<file path="config.mk">
export PLATFORM = asap7
export DESIGN_NAME = uart_echo_buf_flat
export DESIGN_NICKNAME = d
export VERILOG_FILES = /design/src/rtl/uart_pkg.sv /design/src/rtl/uart_echo_buf_if.sv /design/src/rtl/uart_sync_fifo.sv /design/src/rtl/uart_echo_buf.sv /design/src/flat_wrapper.sv
export SDC_FILE = /design/constraint.sdc
export NUM_CORES = 1
export LEC_CHECK = 0
export BUFFER_PORTS_ARGS = -buffer_cell BUFx2_ASAP7_75t_R
export CORE_MARGIN = 0.75
export CORE_UTILIZATION = 28
export CORNER = TC
export DETAILED_ROUTE_END_ITERATION = 8
export PLACE_DENSITY_LB_ADDON = 0.15
export SYNTH_ARGS = -nofsm -noshare
export SYNTH_HDL_FRONTEND = slang
export SYNTH_SLANG_ARGS = --single-unit
</file>
<file path="constraint.sdc">
# times in ps, capacitances in fF
create_clock -name CLK -period 351 [get_ports CLK]
set_input_delay 0 -clock CLK [delete_from_list [all_inputs] [get_ports CLK]]
set_output_delay 0 -clock CLK [all_outputs]
set_load 0.5 [all_outputs]
</file>
<file path="src/rtl/uart_pkg.sv">
// rtl/uart_pkg.sv - field constants and transmit FSM states for the UART echo buffer
package uart_pkg;

    localparam int RX_PAR_BIT = 8;
    localparam int RX_FRM_BIT = 9;

    typedef enum logic [1:0] {
        T_IDLE  = 2'd0,
        T_WLOW  = 2'd1,
        T_WHIGH = 2'd2
    } tx_state_t;

endpackage

</file>
<file path="src/rtl/uart_echo_buf_if.sv">
// rtl/uart_echo_buf_if.sv - receive, transmit and statistics signals of the echo buffer
interface uart_echo_buf_if #(
    parameter int DEPTH = 16,
    parameter int CT_W  = 8
);
    localparam int LVL_W = $clog2(DEPTH) + 1;

    logic             RX_DATA_EN;
    logic [9:0]       RX_DATA_T;
    logic             ECHO_EN;
    logic             CT_CLR;
    logic             TX_RDY_R;
    logic             TX_RDY_T;
    logic [7:0]       TX_DATA_R;
    logic [LVL_W-1:0] FIFO_LVL;
    logic [CT_W-1:0]  PAR_ERR_CT;
    logic [CT_W-1:0]  FRM_ERR_CT;
    logic [CT_W-1:0]  OVF_CT;

    modport master (
        output RX_DATA_EN, RX_DATA_T, ECHO_EN, CT_CLR, TX_RDY_R,
        input  TX_RDY_T, TX_DATA_R, FIFO_LVL, PAR_ERR_CT, FRM_ERR_CT, OVF_CT
    );

    modport slave (
        input  RX_DATA_EN, RX_DATA_T, ECHO_EN, CT_CLR, TX_RDY_R,
        output TX_RDY_T, TX_DATA_R, FIFO_LVL, PAR_ERR_CT, FRM_ERR_CT, OVF_CT
    );

endinterface

</file>
<file path="src/rtl/uart_sync_fifo.sv">
// rtl/uart_sync_fifo.sv - single-clock FIFO with registered read data and occupancy level
module uart_sync_fifo #(
    parameter int  W     = 8,
    parameter int  DEPTH = 16,
    localparam int AW    = $clog2(DEPTH),
    localparam int LW    = AW + 1
) (
    input  logic          clk,
    input  logic          rst_n,
    input  logic          push,
    input  logic [W-1:0]  wr_data,
    input  logic          pop,
    output logic [W-1:0]  rd_data,
    output logic          full,
    output logic          empty,
    output logic [LW-1:0] level
);

    logic [W-1:0]  mem [DEPTH];
    logic [AW-1:0] wr_ptr;
    logic [AW-1:0] rd_ptr;
    logic          push_ok;
    logic          pop_ok;

    assign full  = (level == LW'(DEPTH));
    assign empty = (level == '0);

    // A full FIFO still takes a push when the head leaves in the same cycle.
    assign pop_ok  = pop && !empty;
    assign push_ok = push && (!full || pop_ok);

    always_ff @(posedge clk) begin
        if (push_ok) begin
            mem[wr_ptr] <= wr_data;
        end
    end

    always_ff @(posedge clk or negedge rst_n) begin
        if (!rst_n) begin
            wr_ptr  <= '0;
            rd_ptr  <= '0;
            level   <= '0;
            rd_data <= '0;
        end else begin
            if (push_ok) begin
                wr_ptr <= wr_ptr + AW'(1);
            end
            if (pop_ok) begin
                rd_ptr  <= rd_ptr + AW'(1);
                rd_data <= mem[rd_ptr];
            end
            if (push_ok && !pop_ok) begin
                level <= level + LW'(1);
            end else if (pop_ok && !push_ok) begin
                level <= level - LW'(1);
            end
        end
    end

endmodule

</file>
<file path="src/rtl/uart_echo_buf.sv">
// rtl/uart_echo_buf.sv - filters received words, buffers clean bytes and echoes them to the transmitter
module uart_echo_buf
    import uart_pkg::*;
#(
    parameter int DEPTH = 16,
    parameter int CT_W  = 8
) (
    input logic            CLK,
    input logic            RST_N,
    uart_echo_buf_if.slave bus
);

    tx_state_t       state;
    tx_state_t       state_nx;
    logic            launch;
    logic            tx_rdy_t;
    logic            full;
    logic            empty;
    logic            frm_hit;
    logic            par_hit;
    logic            push_req;
    logic            ovf_hit;
    logic [CT_W-1:0] par_ct;
    logic [CT_W-1:0] frm_ct;
    logic [CT_W-1:0] ovf_ct;

    // Frame error outranks parity error so each bad word is counted once.
    assign frm_hit  = bus.RX_DATA_EN && bus.RX_DATA_T[RX_FRM_BIT];
    assign par_hit  = bus.RX_DATA_EN && !bus.RX_DATA_T[RX_FRM_BIT] && bus.RX_DATA_T[RX_PAR_BIT];
    assign push_req = bus.RX_DATA_EN && !bus.RX_DATA_T[RX_FRM_BIT] && !bus.RX_DATA_T[RX_PAR_BIT];
    assign ovf_hit  = push_req && full && !launch;

    uart_sync_fifo #(
        .W     (8),
        .DEPTH (DEPTH)
    ) u_fifo (
        .clk     (CLK),
        .rst_n   (RST_N),
        .push    (push_req),
        .wr_data (bus.RX_DATA_T[7:0]),
        .pop     (launch),
        .rd_data (bus.TX_DATA_R),
        .full    (full),
        .empty   (empty),
        .level   (bus.FIFO_LVL)
    );

    always_ff @(posedge CLK or negedge RST_N) begin
        if (!RST_N) begin
            par_ct <= '0;
            frm_ct <= '0;
            ovf_ct <= '0;
        end else if (bus.CT_CLR) begin
            par_ct <= '0;
            frm_ct <= '0;
            ovf_ct <= '0;
        end else begin
            if (par_hit && par_ct != {CT_W{1'b1}}) par_ct <= par_ct + CT_W'(1);
            if (frm_hit && frm_ct != {CT_W{1'b1}}) frm_ct <= frm_ct + CT_W'(1);
            if (ovf_hit && ovf_ct != {CT_W{1'b1}}) ovf_ct <= ovf_ct + CT_W'(1);
        end
    end

    assign bus.PAR_ERR_CT = par_ct;
    assign bus.FRM_ERR_CT = frm_ct;
    assign bus.OVF_CT     = ovf_ct;

    always_ff @(posedge CLK or negedge RST_N) begin
        if (!RST_N) begin
            state    <= T_IDLE;
            tx_rdy_t <= 1'b0;
        end else begin
            state    <= state_nx;
            tx_rdy_t <= launch;
        end
    end

    // The request pulse is played out while still in T_IDLE; leaving only
    // after it ends keeps the request confined to the idle state.
    always_comb begin
        state_nx = state;
        launch   = 1'b0;
        case (state)
            T_IDLE: begin
                if (tx_rdy_t) begin
                    state_nx = T_WLOW;
                end else if (bus.ECHO_EN && !empty && bus.TX_RDY_R) begin
                    launch = 1'b1;
                end
            end
            T_WLOW: begin
                if (!bus.TX_RDY_R) state_nx = T_WHIGH;
            end
            T_WHIGH: begin
                if (bus.TX_RDY_R) state_nx = T_IDLE;
            end
            default: state_nx = T_IDLE;
        endcase
    end

    assign bus.TX_RDY_T = tx_rdy_t;

endmodule

</file>
<file path="src/flat_wrapper.sv">
// flat-port wrapper written by rule: the top's interface ports become plain ports
module uart_echo_buf_flat import uart_pkg::*;
#(
    parameter int DEPTH = 16,
    parameter int CT_W  = 8
)
  (CLK, RST_N, bus_RX_DATA_EN, bus_RX_DATA_T, bus_ECHO_EN, bus_CT_CLR, bus_TX_RDY_R, bus_TX_RDY_T, bus_TX_DATA_R, bus_FIFO_LVL, bus_PAR_ERR_CT, bus_FRM_ERR_CT, bus_OVF_CT);
  uart_echo_buf_if #(.DEPTH(DEPTH), .CT_W(CT_W)) bus_i ();
  input logic CLK;
  input logic RST_N;
  input wire logic [$bits(bus_i.RX_DATA_EN)-1:0] bus_RX_DATA_EN;
  input wire logic [$bits(bus_i.RX_DATA_T)-1:0] bus_RX_DATA_T;
  input wire logic [$bits(bus_i.ECHO_EN)-1:0] bus_ECHO_EN;
  input wire logic [$bits(bus_i.CT_CLR)-1:0] bus_CT_CLR;
  input wire logic [$bits(bus_i.TX_RDY_R)-1:0] bus_TX_RDY_R;
  output wire logic [$bits(bus_i.TX_RDY_T)-1:0] bus_TX_RDY_T;
  output wire logic [$bits(bus_i.TX_DATA_R)-1:0] bus_TX_DATA_R;
  output wire logic [$bits(bus_i.FIFO_LVL)-1:0] bus_FIFO_LVL;
  output wire logic [$bits(bus_i.PAR_ERR_CT)-1:0] bus_PAR_ERR_CT;
  output wire logic [$bits(bus_i.FRM_ERR_CT)-1:0] bus_FRM_ERR_CT;
  output wire logic [$bits(bus_i.OVF_CT)-1:0] bus_OVF_CT;
  assign bus_i.RX_DATA_EN = bus_RX_DATA_EN;
  assign bus_i.RX_DATA_T = bus_RX_DATA_T;
  assign bus_i.ECHO_EN = bus_ECHO_EN;
  assign bus_i.CT_CLR = bus_CT_CLR;
  assign bus_i.TX_RDY_R = bus_TX_RDY_R;
  assign bus_TX_RDY_T = bus_i.TX_RDY_T;
  assign bus_TX_DATA_R = bus_i.TX_DATA_R;
  assign bus_FIFO_LVL = bus_i.FIFO_LVL;
  assign bus_PAR_ERR_CT = bus_i.PAR_ERR_CT;
  assign bus_FRM_ERR_CT = bus_i.FRM_ERR_CT;
  assign bus_OVF_CT = bus_i.OVF_CT;
  uart_echo_buf #(.DEPTH(DEPTH), .CT_W(CT_W)) u_core (.CLK(CLK), .RST_N(RST_N), .bus(bus_i));
endmodule
</file>
<file path="asap7_excerpts/config.mk">
# Some lines of asap7/config.mk
# The design's config.mk overrides what is set with ?=.
export DONT_USE_CELLS          = *x1p*_ASAP7* *xp*_ASAP7*
export DONT_USE_CELLS          += SDF* ICG*
export PLACE_DENSITY ?= 0.60
export MIN_ROUTING_LAYER       ?= M2
export MIN_CLK_ROUTING_LAYER   ?= M4
export MAX_ROUTING_LAYER       ?= M7
</file>
<file path="asap7_excerpts/tech.lef">
# Some lines of asap7/lef/asap7_tech_1x_201209.lef
LAYER M2
  TYPE ROUTING ;
  DIRECTION HORIZONTAL ;
  WIDTH 0.018 ;
  PITCH 0.045 0.036 ;
END M2
LAYER M3
  TYPE ROUTING ;
  DIRECTION VERTICAL ;
  PITCH 0.036 ;
  WIDTH 0.018 ;
END M3
LAYER M4
  TYPE ROUTING ;
  DIRECTION HORIZONTAL ;
  PITCH 0.048 ;
  WIDTH 0.024 ;
END M4
LAYER M5
  TYPE ROUTING ;
  DIRECTION VERTICAL ;
  PITCH 0.048 ;
  WIDTH 0.024 ;
END M5
LAYER M6
  TYPE ROUTING ;
  DIRECTION HORIZONTAL ;
  PITCH 0.064 ;
  WIDTH 0.032 ;
END M6
LAYER M7
  TYPE ROUTING ;
  DIRECTION VERTICAL ;
  PITCH 0.064 ;
  WIDTH 0.032 ;
  TYPE ROUTING ;
  DIRECTION VERTICAL ;
END M7
# Some lines of asap7/lef/asap7sc7p5t_28_R_1x_220121a.lef
SITE asap7sc7p5t
  CLASS CORE ;
  SIZE 0.054 BY 0.270 ;
END asap7sc7p5t
</file>
<file path="asap7_excerpts/setRC.tcl">
# Some lines of asap7/setRC.tcl
# Resistance in kohm and capacitance in fF, per um of wire. Final timing uses extracted values instead.
set_layer_rc -layer M2 -resistance 4.62311E-02 -capacitance 1.84542E-01
set_layer_rc -layer M3 -resistance 3.63251E-02 -capacitance 1.53955E-01
set_layer_rc -layer M4 -resistance 2.03083E-02 -capacitance 1.89434E-01
set_layer_rc -layer M5 -resistance 1.93005E-02 -capacitance 1.71593E-01
set_layer_rc -layer M6 -resistance 1.18619E-02 -capacitance 1.76146E-01
set_layer_rc -layer M7 -resistance 1.25311E-02 -capacitance 1.47030E-01
set_wire_rc -signal -resistance 3.23151E-02 -capacitance 1.73323E-01
set_wire_rc -clock -resistance 5.13971E-02 -capacitance 1.44549E-01
</file>
<file path="asap7_excerpts/cells.lib">
/* An excerpt, not the whole library; the values are those that the flow read. Cells: for some kinds
   of gate, the type with the most instances after synthesis (run 1). Some cells of the worst setup
   path after layout (run 1) are included. Some of that path's arcs have their delay table, with
   only the index points near the path's slews and loads. Where several tables fit an arc's edges,
   the slowest sets its delay; tables that set no delay on this path are left out. The other tables
   are samples, cut to their first index points. All files have the units and conditions of the
   first. Other cells, attributes and tables are omitted. */
/* asap7/lib/NLDM/asap7sc7p5t_AO_RVT_TT_nldm_211120.lib.gz */
library (asap7sc7p5t_AO_RVT_TT_nldm_211120) {
  delay_model : table_lookup;
  capacitive_load_unit (1,ff);
  leakage_power_unit : "1pW";
  time_unit : "1ps";
  voltage_unit : "1V";
  nom_temperature : 25;
  nom_voltage : 0.7;
  operating_conditions (PVT_0P7V_25C) {
    process : 1;
    temperature : 25;
    voltage : 0.7;
  }
  power_lut_template (power_template_7x7_x1) {
    variable_1 : input_transition_time;
    variable_2 : total_output_net_capacitance;
  }
  cell (AO21x1_ASAP7_75t_R) {
    area : 0.08748;
    leakage_power () {
      value : 121.333;
    }
    pin (Y) {
      direction : output;
      function : "(A1 * A2) + (B)";
      internal_power () {
        related_pin : "B";
        when : "(!A1 * !A2)";
        rise_power (power_template_7x7_x1) {
          index_1 ("5, 10, 20");
          index_2 ("0.72, 1.44, 2.88");
          values ( \
            "0.101072, 0.105126, 0.108445", \
            "0.096912, 0.100737, 0.104178", \
            "0.092836, 0.0960597, 0.100402" \
          );
        }
      }
    }
    pin (A1) {
      direction : input;
      capacitance : 0.556025;
      rise_capacitance : 0.556025;
      fall_capacitance : 0.547479;
    }
    pin (A2) {
      direction : input;
      capacitance : 0.57002;
      rise_capacitance : 0.57002;
      fall_capacitance : 0.56961;
    }
    pin (B) {
      direction : input;
      capacitance : 0.570737;
      rise_capacitance : 0.56451;
      fall_capacitance : 0.570737;
    }
  }
}
/* asap7/lib/NLDM/asap7sc7p5t_INVBUF_RVT_TT_nldm_220122.lib.gz */
library (asap7sc7p5t_INVBUF_RVT_TT_nldm_211120) {
  cell (INVx1_ASAP7_75t_R) {
    area : 0.04374;
    leakage_power () {
      value : 51.1588;
    }
    pin (Y) {
      direction : output;
      function : "!A";
    }
    pin (A) {
      direction : input;
      capacitance : 0.619928;
      rise_capacitance : 0.619928;
      fall_capacitance : 0.619647;
    }
  }
}
/* asap7/lib/NLDM/asap7sc7p5t_OA_RVT_TT_nldm_211120.lib.gz */
library (asap7sc7p5t_OA_RVT_TT_nldm_211120) {
  lu_table_template (delay_template_7x7_x1) {
    variable_1 : input_net_transition;
    variable_2 : total_output_net_capacitance;
  }
  cell (OA33x2_ASAP7_75t_R) {
    area : 0.1458;
    pin (Y) {
      direction : output;
      function : "(A1 * B1) + (A1 * B2) + (A1 * B3) + (A2 * B1) + (A2 * B2) + (A2 * B3) + (A3 * B1) + (A3 * B2) + (A3 * B3)";
      timing () {
        related_pin : "B1";
        timing_sense : positive_unate;
        timing_type : combinational;
        when : "(A1 * !A2 * !A3 * !B2 * !B3)";
        cell_fall (delay_template_7x7_x1) {
          index_1 ("5, 10");
          index_2 ("1.44, 2.88");
          values ( \
            "37.3745, 42.0695", \
            "38.4157, 43.1058" \
          );
        }
      }
    }
    pin (A1) {
      direction : input;
      capacitance : 0.515753;
      rise_capacitance : 0.514662;
      fall_capacitance : 0.515753;
    }
    pin (A2) {
      direction : input;
      capacitance : 0.48583;
      rise_capacitance : 0.485662;
      fall_capacitance : 0.48583;
    }
    pin (A3) {
      direction : input;
      capacitance : 0.550441;
      rise_capacitance : 0.550441;
      fall_capacitance : 0.542325;
    }
    pin (B1) {
      direction : input;
      capacitance : 0.548862;
      rise_capacitance : 0.542204;
      fall_capacitance : 0.548862;
    }
    pin (B2) {
      direction : input;
      capacitance : 0.529477;
      rise_capacitance : 0.523127;
      fall_capacitance : 0.529477;
    }
    pin (B3) {
      direction : input;
      capacitance : 0.585068;
      rise_capacitance : 0.585068;
      fall_capacitance : 0.585057;
    }
  }
}
/* asap7/lib/NLDM/asap7sc7p5t_SEQ_RVT_TT_nldm_220123.lib */
library (asap7sc7p5t_SEQ_RVT_TT_nldm_220123) {
  lu_table_template (delay_template_7x7) {
    variable_1 : input_net_transition;
    variable_2 : total_output_net_capacitance;
  }
  power_lut_template (passive_power_template_7x1) {
    variable_1 : input_transition_time;
  }
  cell (DFFASRHQNx1_ASAP7_75t_R) {
    area : 0.37908;
    pin (QN) {
      direction : output;
      function : "IQN";
      timing () {
        related_pin : "CLK";
        timing_sense : non_unate;
        timing_type : rising_edge;
        cell_fall (delay_template_7x7) {
          index_1 ("10, 20, 40");
          index_2 ("1.44, 2.88, 5.76");
          values ( \
            "59.8579, 68.9454, 82.3745", \
            "63.2169, 72.3062, 85.7377", \
            "68.8819, 77.9739, 91.4094" \
          );
        }
      }
    }
    pin (CLK) {
      direction : input;
      capacitance : 0.462899;
      rise_capacitance : 0.462899;
      fall_capacitance : 0.461096;
    }
    pin (D) {
      direction : input;
      capacitance : 0.561679;
      rise_capacitance : 0.561679;
      fall_capacitance : 0.558755;
    }
    pin (RESETN) {
      direction : input;
      capacitance : 0.73979;
      rise_capacitance : 0.73979;
      fall_capacitance : 0.737324;
    }
    pin (SETN) {
      direction : input;
      capacitance : 1.07945;
      rise_capacitance : 1.07724;
      fall_capacitance : 1.07945;
    }
    ff (IQN,IQNN) {
      clear : "!SETN";
      clocked_on : "CLK";
      next_state : "!D";
      preset : "!RESETN";
    }
  }
  cell (DFFHQNx1_ASAP7_75t_R) {
    area : 0.2916;
    leakage_power () {
      value : 229.737;
    }
    pin (QN) {
      direction : output;
      function : "IQN";
    }
    pin (CLK) {
      direction : input;
      capacitance : 0.474736;
      rise_capacitance : 0.474467;
      fall_capacitance : 0.474736;
      internal_power () {
        when : "(!D * !QN)";
        fall_power (passive_power_template_7x1) {
          index_1 ("5, 10, 20");
          values ( \
            "0.573837, 0.570405, 0.564506" \
          );
        }
      }
    }
    pin (D) {
      direction : input;
      capacitance : 0.558822;
      rise_capacitance : 0.558822;
      fall_capacitance : 0.555706;
    }
    ff (IQN,IQNN) {
      clocked_on : "CLK";
      next_state : "!D";
    }
  }
}
/* asap7/lib/NLDM/asap7sc7p5t_SIMPLE_RVT_TT_nldm_211120.lib.gz */
library (asap7sc7p5t_SIMPLE_RVT_TT_nldm_211120) {
  lu_table_template (delay_template_7x7_x1) {
    variable_1 : input_net_transition;
    variable_2 : total_output_net_capacitance;
  }
  cell (AND4x1_ASAP7_75t_R) {
    area : 0.10206;
    pin (Y) {
      direction : output;
      function : "(A * B * C * D)";
      timing () {
        related_pin : "C";
        timing_sense : positive_unate;
        timing_type : combinational;
        cell_fall (delay_template_7x7_x1) {
          index_1 ("20, 40, 80");
          index_2 ("0.72, 1.44");
          values ( \
            "20.7976, 23.5052", \
            "26.3969, 29.1958", \
            "33.9494, 36.8905" \
          );
        }
      }
    }
    pin (A) {
      direction : input;
      capacitance : 0.59462;
      rise_capacitance : 0.593463;
      fall_capacitance : 0.59462;
    }
    pin (B) {
      direction : input;
      capacitance : 0.552521;
      rise_capacitance : 0.552521;
      fall_capacitance : 0.541169;
    }
    pin (C) {
      direction : input;
      capacitance : 0.549304;
      rise_capacitance : 0.549304;
      fall_capacitance : 0.53609;
    }
    pin (D) {
      direction : input;
      capacitance : 0.567779;
      rise_capacitance : 0.567779;
      fall_capacitance : 0.554802;
    }
  }
  cell (FAx1_ASAP7_75t_R) {
    area : 0.20412;
    pin (CON) {
      direction : output;
      function : "(!A * !B) + (!A * !CI) + (!B * !CI)";
      timing () {
        related_pin : "CI";
        timing_sense : negative_unate;
        timing_type : combinational;
        when : "(!A * B)";
        cell_rise (delay_template_7x7_x1) {
          index_1 ("10, 20");
          index_2 ("0.72, 1.44, 2.88");
          values ( \
            "20.0723, 25.8776, 37.3081", \
            "23.0903, 28.9828, 40.3977" \
          );
        }
      }
    }
    pin (SN) {
      direction : output;
      function : "(A * B * !CI) + (A * !B * CI) + (!A * B * CI) + (!A * !B * !CI)";
    }
    pin (A) {
      direction : input;
      capacitance : 1.82696;
      rise_capacitance : 1.82329;
      fall_capacitance : 1.82696;
    }
    pin (B) {
      direction : input;
      capacitance : 1.99671;
      rise_capacitance : 1.99586;
      fall_capacitance : 1.99671;
    }
    pin (CI) {
      direction : input;
      capacitance : 1.49446;
      rise_capacitance : 1.4923;
      fall_capacitance : 1.49446;
    }
  }
  cell (NOR2x1_ASAP7_75t_R) {
    area : 0.08748;
    leakage_power () {
      value : 82.0628;
    }
    pin (Y) {
      direction : output;
      function : "(!A * !B)";
    }
    pin (A) {
      direction : input;
      capacitance : 1.00136;
      rise_capacitance : 0.963743;
      fall_capacitance : 1.00136;
    }
    pin (B) {
      direction : input;
      capacitance : 1.01718;
      rise_capacitance : 1.01718;
      fall_capacitance : 1.01471;
    }
  }
  cell (XNOR2x2_ASAP7_75t_R) {
    area : 0.16038;
    pin (Y) {
      direction : output;
      function : "(A * B) + (!A * !B)";
      timing () {
        related_pin : "B";
        timing_sense : negative_unate;
        timing_type : combinational;
        when : "!A";
        cell_rise (delay_template_7x7_x1) {
          index_1 ("5, 10");
          index_2 ("1.44, 2.88");
          values ( \
            "28.2009, 31.5034", \
            "29.7374, 33.0178" \
          );
        }
      }
    }
    pin (A) {
      direction : input;
      capacitance : 0.972655;
      rise_capacitance : 0.968393;
      fall_capacitance : 0.972655;
    }
    pin (B) {
      direction : input;
      capacitance : 0.940348;
      rise_capacitance : 0.940348;
      fall_capacitance : 0.83577;
    }
  }
}
</file>
After elaboration in Yosys (flattened, before gate mapping)

Memories as Yosys holds them, arrays and structs flattened. A register that Yosys moved wholly into a read port is not among the register bits.
Index checks and enable logic that the tools add are counted.

Flip-flop bits (word level): 40
Memories: 1
Input bits: 16
Memory bits (writable): 128
Output and inout bits: 38

Memories:

| memory            | depth | width | read ports | clocked after memory_dff | write ports | RTL line             | RTL |
|---|---|---|---|---|---|---|---|
| u_core.u_fifo.mem | 16    | 8     | 1          | 1                        | 1           | uart_sync_fifo.sv:19 | `logic [W-1:0] mem [DEPTH];` |

Add/sub/neg operators: 7
Reduce and logical (&&, ||, !) cells: 31
Equal/unequal tests: 9
Multiplexer cells: 17

Operator list:

| cell                                              | number |
|---|---|
| 2-to-1 mux 8 bit                                  | 6 |
| adder 8 x 1 -> 8 bit (second input constant)      | 3 |
| != test 8 bit (second input constant)             | 3 |
| logical AND 1 bit                                 | 15 |
| 2-to-1 mux 5 bit                                  | 2 |
| adder 4 x 1 -> 4 bit (second input constant)      | 2 |
| logical NOT 1 bit                                 | 8 |
| nonzero test 2 bit                                | 4 |
| 2-to-1 mux 2 bit                                  | 3 |
| one-hot mux 2 bit (3 select lines)                | 1 |
| adder 5 x 1 -> 5 bit (second input constant)      | 1 |
| == test 5 bit (second input constant)             | 1 |
| logical NOT 5 bit                                 | 1 |
| 2-to-1 mux 1 bit                                  | 5 |
| subtractor 5 x 1 -> 5 bit (second input constant) | 1 |
| != test 2 bit (second input constant)             | 2 |
| AND reduction 3 bit                               | 1 |
| == test 2 x 1 -> 1 bit (second input constant)    | 1 |
| == test 2 bit (second input constant)             | 1 |
| logical NOT 2 bit                                 | 1 |
| != test 2 x 1 -> 1 bit (second input constant)    | 1 |
| logical OR 1 bit                                  | 1 |

Logic depth before layout (Yosys ltp)

Gate-level depths: netlist (run 1).

Word-level depth: 14
Mapped depth: 9
Gate-level depth less buffers: 8

Cells and area by module

From an unflattened synthesis (run 1), not the netlist that was laid out.

Cell total of the unflattened synthesis: 958
Area total of the unflattened synthesis: 127.400 sq um

By module, submodules not included:

| module         | times used | cells each | sequential area each (sq um) | area an instance (sq um) |
|---|---|---|---|---|
| uart_sync_fifo | 1          | 804        | 45.285                       | 106.142 |
| uart_echo_buf  | 1          | 154        | 10.235                       | 21.258 |

Least setup slack after synthesis (run 1)

Ideal clock, no wire load.

Path type: register to register
From: register u_core.u_fifo.level[1]
To: register u_core.u_fifo.level[4]
Stages on the path, launching flop included: 9
Arrival time: 311.9 ps
Period minus slack after synthesis: 330.8 ps
Slack: 20.2 ps
Cells stage by stage: DFFASRHQNx1 -> AND4x1 -> OA33x2 -> AND2x2 -> FAx1 -> INVx1 -> OR5x1 -> AND2x2 -> XNOR2x2

Word-level cells in the longest chain between the ends: 13
Elaborated cells between the ends (all ways): 21
Those cells by class: 2 x add/sub; 1 x eq/ne; 5 x mux; 13 x reduce/logical

Ends and longest elaborated chain:

| item                            | RTL line                                  | RTL |
|---|---|---|
| from (decl)                     | uart_sync_fifo.sv:16                      | `output logic [LW-1:0] level` |
| from (signal assigned)          | uart_sync_fifo.sv:53                      | `level <= level + LW'(1);` |
| from (signal assigned)          | uart_sync_fifo.sv:55                      | `level <= level - LW'(1);` |
| logical NOT 5 bit               | uart_sync_fifo.sv:26                      | `assign empty = (level == '0);` |
| logical NOT 1 bit               | uart_sync_fifo.sv:29, uart_echo_buf.sv:87 |  |
| logical AND 1 bit (2 in series) | uart_echo_buf.sv:87                       | `end else if (bus.ECHO_EN && !empty && bus.TX_RDY_R) begin` |
| 2-to-1 mux 1 bit                | uart_echo_buf.sv:87                       |  |
| 2-to-1 mux 1 bit                | uart_echo_buf.sv:85                       | `if (tx_rdy_t) begin` |
| 2-to-1 mux 1 bit                | uart_echo_buf.sv:83                       | `case (state)` |
| logical AND 1 bit               | uart_sync_fifo.sv:29                      | `assign pop_ok = pop && !empty;` |
| logical OR 1 bit                | uart_sync_fifo.sv:30                      | `assign push_ok = push && (!full \|\| pop_ok);` |
| logical AND 1 bit               | uart_sync_fifo.sv:30                      |  |
| logical NOT 1 bit               | uart_sync_fifo.sv:54                      | `end else if (pop_ok && !push_ok) begin` |
| logical AND 1 bit               | uart_sync_fifo.sv:54                      |  |
| nonzero test 2 bit (no line)    | -                                         |  |

Parallel ways exist; a longest one is shown, timed or not. The select of a mux whose other input is x is not followed.
A chain may end at the register's enable or synchronous reset.

Worst setup path after layout (run 1)

From: register u_core.u_fifo.level[2]
To: register u_core.u_fifo.level[4]

The elaborated chain is that of the path after synthesis.

The excerpt's cells in the synthesized netlist (run 1)

Instances and area:

| library cell                  | number | area of all instances (sq um) |
|---|---|---|
| AO21x1                        | 150    | 13.122 |
| NOR2x1                        | 133    | 11.635 |
| DFFHQNx1                      | 128    | 37.325 |
| INVx1                         | 71     | 3.106 |
| DFFASRHQNx1                   | 48     | 18.196 |
| XNOR2x2                       | 15     | 2.406 |
| AND4x1                        | 5      | 0.510 |
| FAx1                          | 1      | 0.204 |
| OA33x2                        | 1      | 0.146 |
| types not in the excerpt (30) | 350    | 38.200 |
| all cells                     | 902    | 124.849 |

Cell delays on the worst setup path of the routed design (run 1)

With extracted wires. A load is pins plus wire; the timer also models wire resistance, so a delay can differ from the table's value at that load.

Path type: register to register
Launch clock arrival: 87.3 ps

Arc by arc:

| library cell | timing arc | edge in and out | wire delay to the input (ps) | input slew (ps) | fanout | output load (fF) | cell delay (ps) |
|---|---|---|---|---|---|---|---|
| DFFASRHQNx1  | CLK -> QN  | rise -> fall    | 0.0                          | 17.4            | 6      | 4.22             | 77.4 |
| AND4x1       | C -> Y     | fall -> fall    | 0.3                          | 49.0            | 1      | 0.72             | 28.1 |
| OA33x2       | B1 -> Y    | fall -> fall    | 0.1                          | 9.4             | 2      | 1.50             | 38.4 |
| AND2x2       | B -> Y     | fall -> fall    | 0.2                          | 17.1            | 3      | 3.12             | 26.7 |
| FAx1         | CI -> CON  | fall -> rise    | 0.2                          | 15.9            | 3      | 2.05             | 32.5 |
| INVx1        | A -> Y     | rise -> fall    | 0.1                          | 54.4            | 2      | 1.42             | 19.7 |
| OR5x1        | C -> Y     | fall -> fall    | 0.1                          | 22.1            | 1      | 0.56             | 45.5 |
| AND2x2       | A -> Y     | fall -> fall    | 0.0                          | 15.1            | 1      | 0.87             | 22.3 |
| XNOR2x2      | B -> Y     | fall -> rise    | 0.1                          | 8.0             | 1      | 0.60             | 27.2 |

Arrival time: 406.4 ps
Required time: 419.1 ps
Slack: 12.8 ps

==> flow_summary_export.csv, run 1 <==
group,metric,value,unit
sta,fmax,2960,MHz
critical_path,r2r-start,"u_core.u_fifo.level[2]",
finish,diodes,0,
detailed_routing,dr.pass1.iters,3,
yosys,ys.flop_type,"DFFHQNx1",
critical_path,worstSetupStartpoint,"u_core.u_fifo.level[2]",
sta,slew_viol_final,0,
worst_hold_path,hold_path.class,"primary input to async pin",
detailed_routing,drc,0,
outcome,status,"completed",
critical_path,max_stage_delay,77,ps
clock_tree,cts_buffers,17,
sta,period_share,96.4,%
power,fin_total_pwr,2.76,mW
yosys,syn_area,125,um2
yosys,yosysUniqueCellTypes,39,
sta,hold_viol_final,0,
detailed_routing,drt_wl_total,2770,um
critical_path,start_kind,"flip-flop",
sta,setup_tns,0,ps
finish,nFillCells,2097,
detailed_routing,num_vias,8180,
placement,io_buffers,53,
detailed_routing,drt_iter0_drc,123,
yosys,synth_async_sr_flop_share,27.3,%
yosys,synth.avg_cell_area,0.138,um2
yosys,synthCells,902,
detailed_routing,viasPerCell,6.75,
finish,multi_input_area,60.4,um2
grt,grt.overflow.total,0,
floorplanning,die_area,511,um2
critical_path,endpoint_kind,"flip-flop",
yosys,synth_seq_cells,176,
yosys,seq_area_frac_synth,44.5,%
clock_tree,h-tree-depth,4,
floorplanning,core_area,438,um2
floorplanning,pin_count,54,
grt,grt_pass1_vias,7514,
placement,dpl_cell_area,132,um2
detailed_routing,m2_length,1270,um
finish,fin_area,142,um2
clock_tree,cts_tree,"done",
sta,tightestPinTransition,133,ps
yosys,ys_warn_count,1,
critical_path,crit_fanout,6,
sta,period_minus_slack,338,ps
clock_tree,clk_latency,92,ps
critical_path,crit_buf_inv,1,
placement,dp_hpwl,1780,um
clock_tree,cts_buffer_depth,2,
sta,whs,1.05,ps
detailed_routing,ant_nets,0,
clock_tree,clock_sinks,176,
detailed_routing,wl_m4,115,um
floorplanning,initial_core_util,28.5,%
critical_path,arrival,406,ps
floorplanning,die_y,22.6,um
critical_path,worst-setup-path-type,"flip-flop to flip-flop",
critical_path,critical_path.most_common_cell,"AND2x2",
detailed_routing,avgRoutedWirePerCell,2.28,um
critical_path,cp.required,419,ps
power,p_leak,111,nW
finish,area_delta_synth_final,13.6,%
floorplanning,fp-row-count,77,
clock_tree,path_clk_slew,17,ps
job,drv_cap,0,
detailed_routing,wl_m3,1320,um
finish,layout.nets,1061,
finish,fin_util,32.4,%
power,peakVddDrop,4500,uV
power,power_density,19400,nW/um2
placement,place_congestion,0.535,
finish,layout.area.seq,55.5,um2
clock_tree,cts-root-buf,"BUFx4",
grt,grt_max_degree,41,
grt,grt_usage,6.75,%
sta,relSlewSlack,58.3,%
sta,timing.final.setup_violations,0,
sta,skew,8.61,ps
floorplanning,die_x,22.6,um
grt,grt_pass1_wl,4210,um
sta,rsz0062_at_grt,"false",
critical_path,critPathTopFamily,"simple AND/OR/NAND/NOR gates",
critical_path,path_cells,"AND4x1 > OA33x2 > AND2x2 > FAx1 > INVx1 > OR5x1 > AND2x2 > XNOR2x2",
critical_path,cp_slowest_cell,"DFFASRHQNx1",
finish,final_layout_size_suffix_gt1_share,31.9,%
-- synth_stat cells (13+ instances only) --
library cell	instances	area, um2
NAND2x1	40	3.50
NOR2x1	133	11.6
BUFx2	38	2.77
OA21x2	17	1.74
INVx1	71	3.11
AO21x2	21	2.14
OR4x1	18	1.84
AO21x1	150	13.1
OR2x2	13	1.14
AND2x2	56	4.90
DFFHQNx1	128	37.3
AND3x1	14	1.22
DFFASRHQNx1	48	18.2
XNOR2x2	15	2.41
OR3x1	19	1.66
AND5x2	13	3.79
OA211x2	26	3.03
-- stage by stage --
stage	std cells	setup WS, ps
after floorplan	949	20.2
after global placement	1120	17.4
after detailed placement	1120	15.7
after CTS	1210	8.19
after global routing	1211	3.93
final	1211	12.8
-- worst register-to-register path, stage delays in order (launching register included) --
cell and delay (ps):
DFFASRHQNx1 77, AND4x1 28, OA33x2 38, AND2x2 27
FAx1 33, INVx1 20, OR5x1 46, AND2x2 22
XNOR2x2 27
-- layer usage --
metal / part of all wire, % / track usage, % / up-vias
M3: 48 / 13.2 / 217
M5: 1.9 / 1.79 / 0
M1: - / - / 3279
M6: 0 / 0 / 0
M2: 46 / 16.5 / 4645
M7: 0 / 0 / -
M4: 4.2 / 1.55 / 39
-- flip-flops by register name, indices dropped and copies added, names as in the netlist --
register / flops
u_core.bus.OVF_CT: 8
u_core.bus.PAR_ERR_CT: 8
u_core.state: 2
u_core.u_fifo.rd_ptr: 4
u_core.u_fifo.mem: 128
u_core.bus.TX_RDY_T: 1
u_core.u_fifo.rd_data: 8
u_core.u_fifo.level: 5
u_core.u_fifo.wr_ptr: 4
u_core.bus.FRM_ERR_CT: 8
-- kinds of logic after synthesis --
kind of cell | synth area share (%)
and+or+nand+nor | 25.6
xor gates and xnor gates | 2.06
buffers and inverters | 7.09
DFF | 44.5
other | 0.0350
AOI/OAI and AO/OA | 20.6
adders and majority gates | 0.163
-- where the power goes --
part	switching, mW	internal (mW)
sequential	0.189	0.960
combinational	0.495	0.596
clock	0.238	0.277
-- final timing paths --
check	slack, ps	end	depth (start not counted)
max	13	u_core.u_fifo.level[4]	8
min	1	u_core.bus.OVF_CT[1]	6
max reg2reg	13	u_core.u_fifo.level[4]	8
min reg2reg	61	u_core.bus.OVF_CT[6]	1
max in group asynchronous	310	u_core.u_fifo.rd_data[1]	6
min in group CLK	8	u_core.bus.TX_RDY_T	5
-- area by class of cell --
| cell class | instances | area share, % |
|---|---|---|
| timing repair buffer | 135 | 7.35 |
| inverter | 72 | 2.24 |
| tie | 48 | 1.48 |
| clock buffer | 24 | 3.20 |
| tap | 154 | 3.17 |
| multi-input combinational | 594 | 42.6 |
| sequential | 176 | 39.1 |
| clock inverter | 8 | 0.843 |
-- placed cells by master, fill, tap and decap left out, types with 15 or more instances in the layout --
cell / n
OA211x2: 26
DFFHQNx1: 128
DFFASRHQNx1: 48
AO21x2: 21
BUFx10: 21
XNOR2x2: 15
OR3x1: 19
AND2x2: 56
NAND2x1: 40
OA21x2: 17
OR4x1: 18
AO21x1: 150
BUFx2: 113
INVx1: 70
TIEHIx1: 48
BUFx3: 20
NOR2x1: 133
-- repair_timing --
| item | CTS | global route |
|---|---|---|
| resized for setup | 0 | 0 |
| endpoints found under the hold margin | 197 | 0 |
| setup endpoints to repair | 0 | 1 |
| setup buffers | 0 | 1 |
| hold buffers | 58 | 0 |
Note: power is estimated with default switching activity, not from simulation.
==> run 2: changes to the inputs <==
--- a/config.mk
+++ b/config.mk
@@ -6,7 +6,6 @@
 export NUM_CORES = 1
 export LEC_CHECK = 0
 export BUFFER_PORTS_ARGS = -buffer_cell BUFx2_ASAP7_75t_R
-export CORE_MARGIN = 0.75
 export CORE_UTILIZATION = 28
 export CORNER = TC
 export DETAILED_ROUTE_END_ITERATION = 8
==> run 2 against run 1 <==
Compared with the run above: final cell count is essentially flat; critical path depth is the same; combinational power is essentially flat; via count grew 0.22%; register-to-register slack is essentially flat; critical endpoint unchanged; sequential share of layout area shrank 0.30 points; clock power grew 4.5%; clock-buffer cell count shrank 2.
==> flow_summary_export.csv, run 2 (synthesized netlist as in run 1, its figures left out) <==
group,metric,value,unit
grt,grt_pass1_vias,7464,
detailed_routing,avgRoutedWirePerCell,2.32,um
clock_tree,clk_latency,89,ps
detailed_routing,drt_wl_total,2820,um
outcome,status,"completed",
detailed_routing,ant_nets,0,
critical_path,cp.required,419,ps
placement,place_congestion,0.541,
sta,hold_viol_final,0,
power,switchingPower,938,uW
finish,nFillCells,2062,
floorplanning,die_area,534,um2
finish,layout_common_cells,"AO21x1 (150), NOR2x1 (133), DFFHQNx1 (128)",
clock_tree,cts_buffer_depth,2,
detailed_routing,viasPerCell,6.76,
clock_tree,clock_sinks,176,
finish,diodes,0,
finish,layout.area.seq,55.5,um2
grt,grt.overflow.total,0,
sta,relSlewSlack,54.9,%
power,switching_share,33.6,%
floorplanning,core_area,438,um2
finish,fin_area,143,um2
floorplanning,fp-row-count,77,
sta,period_minus_slack,339,ps
sta,rsz0062_at_grt,"true",
power,fin_total_pwr,2.79,mW
sta,slew_viol_final,0,
critical_path,path_cells,"AND4x1 > OA33x2 > AND2x2 > FAx1 > INVx1 > OR5x1 > AND2x2 > XNOR2x2",
power,seqPwrFrac,41.1,%
floorplanning,initial_core_util,28.5,%
sta,tightestPinTransition,144,ps
critical_path,crit_fanout,5,
floorplanning,die_x,23.1,um
detailed_routing,num_vias,8198,
sta,fmax,2950,MHz
job,drv_cap,0,
finish,layout.nets,1062,
critical_path,endpoint_kind,"flip-flop",
worst_hold_path,hold_path.class,"primary input to flip-flop",
sta,period_share,96.4,%
floorplanning,die_y,23.1,um
placement,dp_hpwl,1830,um
finish,top_register,"u_core.u_fifo.mem",
clock_tree,cts-root-buf,"BUFx4",
detailed_routing,drc,0,
power,p_int,1.86,mW
grt,grt_usage,6.44,%
finish,multi_input_area,60.4,um2
clock_tree,cts_buffers,17,
clock_tree,cts_resized,0,
clock_tree,cts_tree,"done",
detailed_routing,dr.pass1.iters,2,
critical_path,worst-setup-path-type,"flip-flop to flip-flop",
sta,skew,6.47,ps
grt,grt_pass1_wl,4200,um
power,power_density,19500,nW/um2
detailed_routing,drt_iter0_drc,98,
finish,layout_commonest_cell,"AO21x1",
critical_path,max_stage_delay,76,ps
finish,fin_util,32.7,%
power,peakVddDrop,5250,uV
sta,setup_tns,0,ps
clock_tree,path_clk_slew,18,ps
placement,dpl_cell_area,132,um2
critical_path,start_kind,"flip-flop",
critical_path,arrival,406,ps
power,comb_power_share,39.6,%
critical_path,critical_path.most_common_cell,"AND2x2",
power,clkPwrFrac,19.3,%
critical_path,critPathTopFamily,"simple AND/OR/NAND/NOR gates",
sta,timing.final.setup_violations,0,
grt,grt_max_degree,29,
critical_path,crit_buf_inv,1,
finish,area_delta_synth_final,14.5,%
floorplanning,pin_count,54,
critical_path,cp_slowest_cell,"DFFASRHQNx1",
clock_tree,h-tree-depth,4,
finish,largest_reg_flops,128,
finish,final_layout_size_suffix_gt1_share,31.9,%
placement,io_buffers,53,
power,p_leak,112,nW
run 2: changes by cell type in the layout (fill, tap and decap cells not counted), moves of 2 or more:
cell | before | now
BUFx2 | 113 | 108
BUFx3 | 20 | 23
CKINVDCx6p67 | 0 | 2
BUFx6f | 4 | 7
BUFx10 | 21 | 17
BUFx24 | 0 | 2
run 2: area by class of cell:
cell class	count	share of cell area (%)
flip-flops and latches	176	38.8
multi-input cells	594	42.3
clock buffers	22	3.21
well taps	154	3.14
tie cells	48	1.47
inverters	72	2.22
clock inverters	10	1.32
repair buffers	136	7.53
run 2: repair_timing:
action,CTS,global route
endpoints found under the setup margin,0,3
hold buffers,53,0
hold endpoints to repair,179,0
setup buffers,0,4
run 2: power by group through the flow:
| stage | Sequential [mW] | Clock, mW | Combinational, mW |
|---|---|---|---|
| final | 1.15 | 0.539 | 1.11 |
| after global routing | 1.16 | 0.568 | 1.17 |
| after CTS | 1.15 | 0.550 | 1.11 |
| after detailed placement | 1.17 | 0 | 1.09 |
| after global placement | 1.17 | 0 | 1.09 |
| after floorplan | 1.14 | 0 | 0.929 |
run 2: worst register-to-register path, stage by stage (launching register included):
cell and delay, ps:
DFFASRHQNx1 76, AND4x1 29, OA33x2 38, AND2x2 27
FAx1 35, INVx1 18, OR5x1 45, AND2x2 23
XNOR2x2 27
run 2: final timing paths:
kind	startpoint	to	slack [ps]	depth (start not counted)
worst max-delay path	u_core.u_fifo.level[3]	u_core.u_fifo.level[4]	12	8
worst min register to register	u_core.bus.PAR_ERR_CT[7]	u_core.bus.PAR_ERR_CT[6]	58	1
worst max register to register	u_core.u_fifo.level[3]	u_core.u_fifo.level[4]	12	8
min in group asynchronous	RST_N	u_core.u_fifo.rd_data[5]	18	6
max in group asynchronous	RST_N	u_core.u_fifo.rd_data[4]	252	7
worst min-delay path	bus_TX_RDY_R	u_core.state[1]	9	7
run 2: layer usage:
| metal | up-vias | wire length [um] | GRT usage [%] |
|---|---|---|---|
| M7 | - | 0 | 0 |
| M6 | 0 | 0 | 0 |
| M5 | 0 | 47 | 1.59 |
| M4 | 36 | 119 | 1.65 |
| M3 | 226 | 1370 | 12.9 |
| M2 | 4655 | 1280 | 15.3 |
| M1 | 3281 | - | - |
run 2: per-stage QoR:
| stage | worst slack, ps | instances | hold WS (ps) |
|---|---|---|---|
| 2_1_floorplan | 20.2 | 949 | -21.2 |
| 3_3_place_gp | 11.6 | 1123 | 21.9 |
| 3_5_place_dp | 12.7 | 1123 | 22.9 |
| 4_1_cts | 2.21 | 1208 | 4.48 |
| 5_1_grt | -1.94 | 1212 | 3.48 |
| 6_report | 12.5 | 1212 | 8.61 |
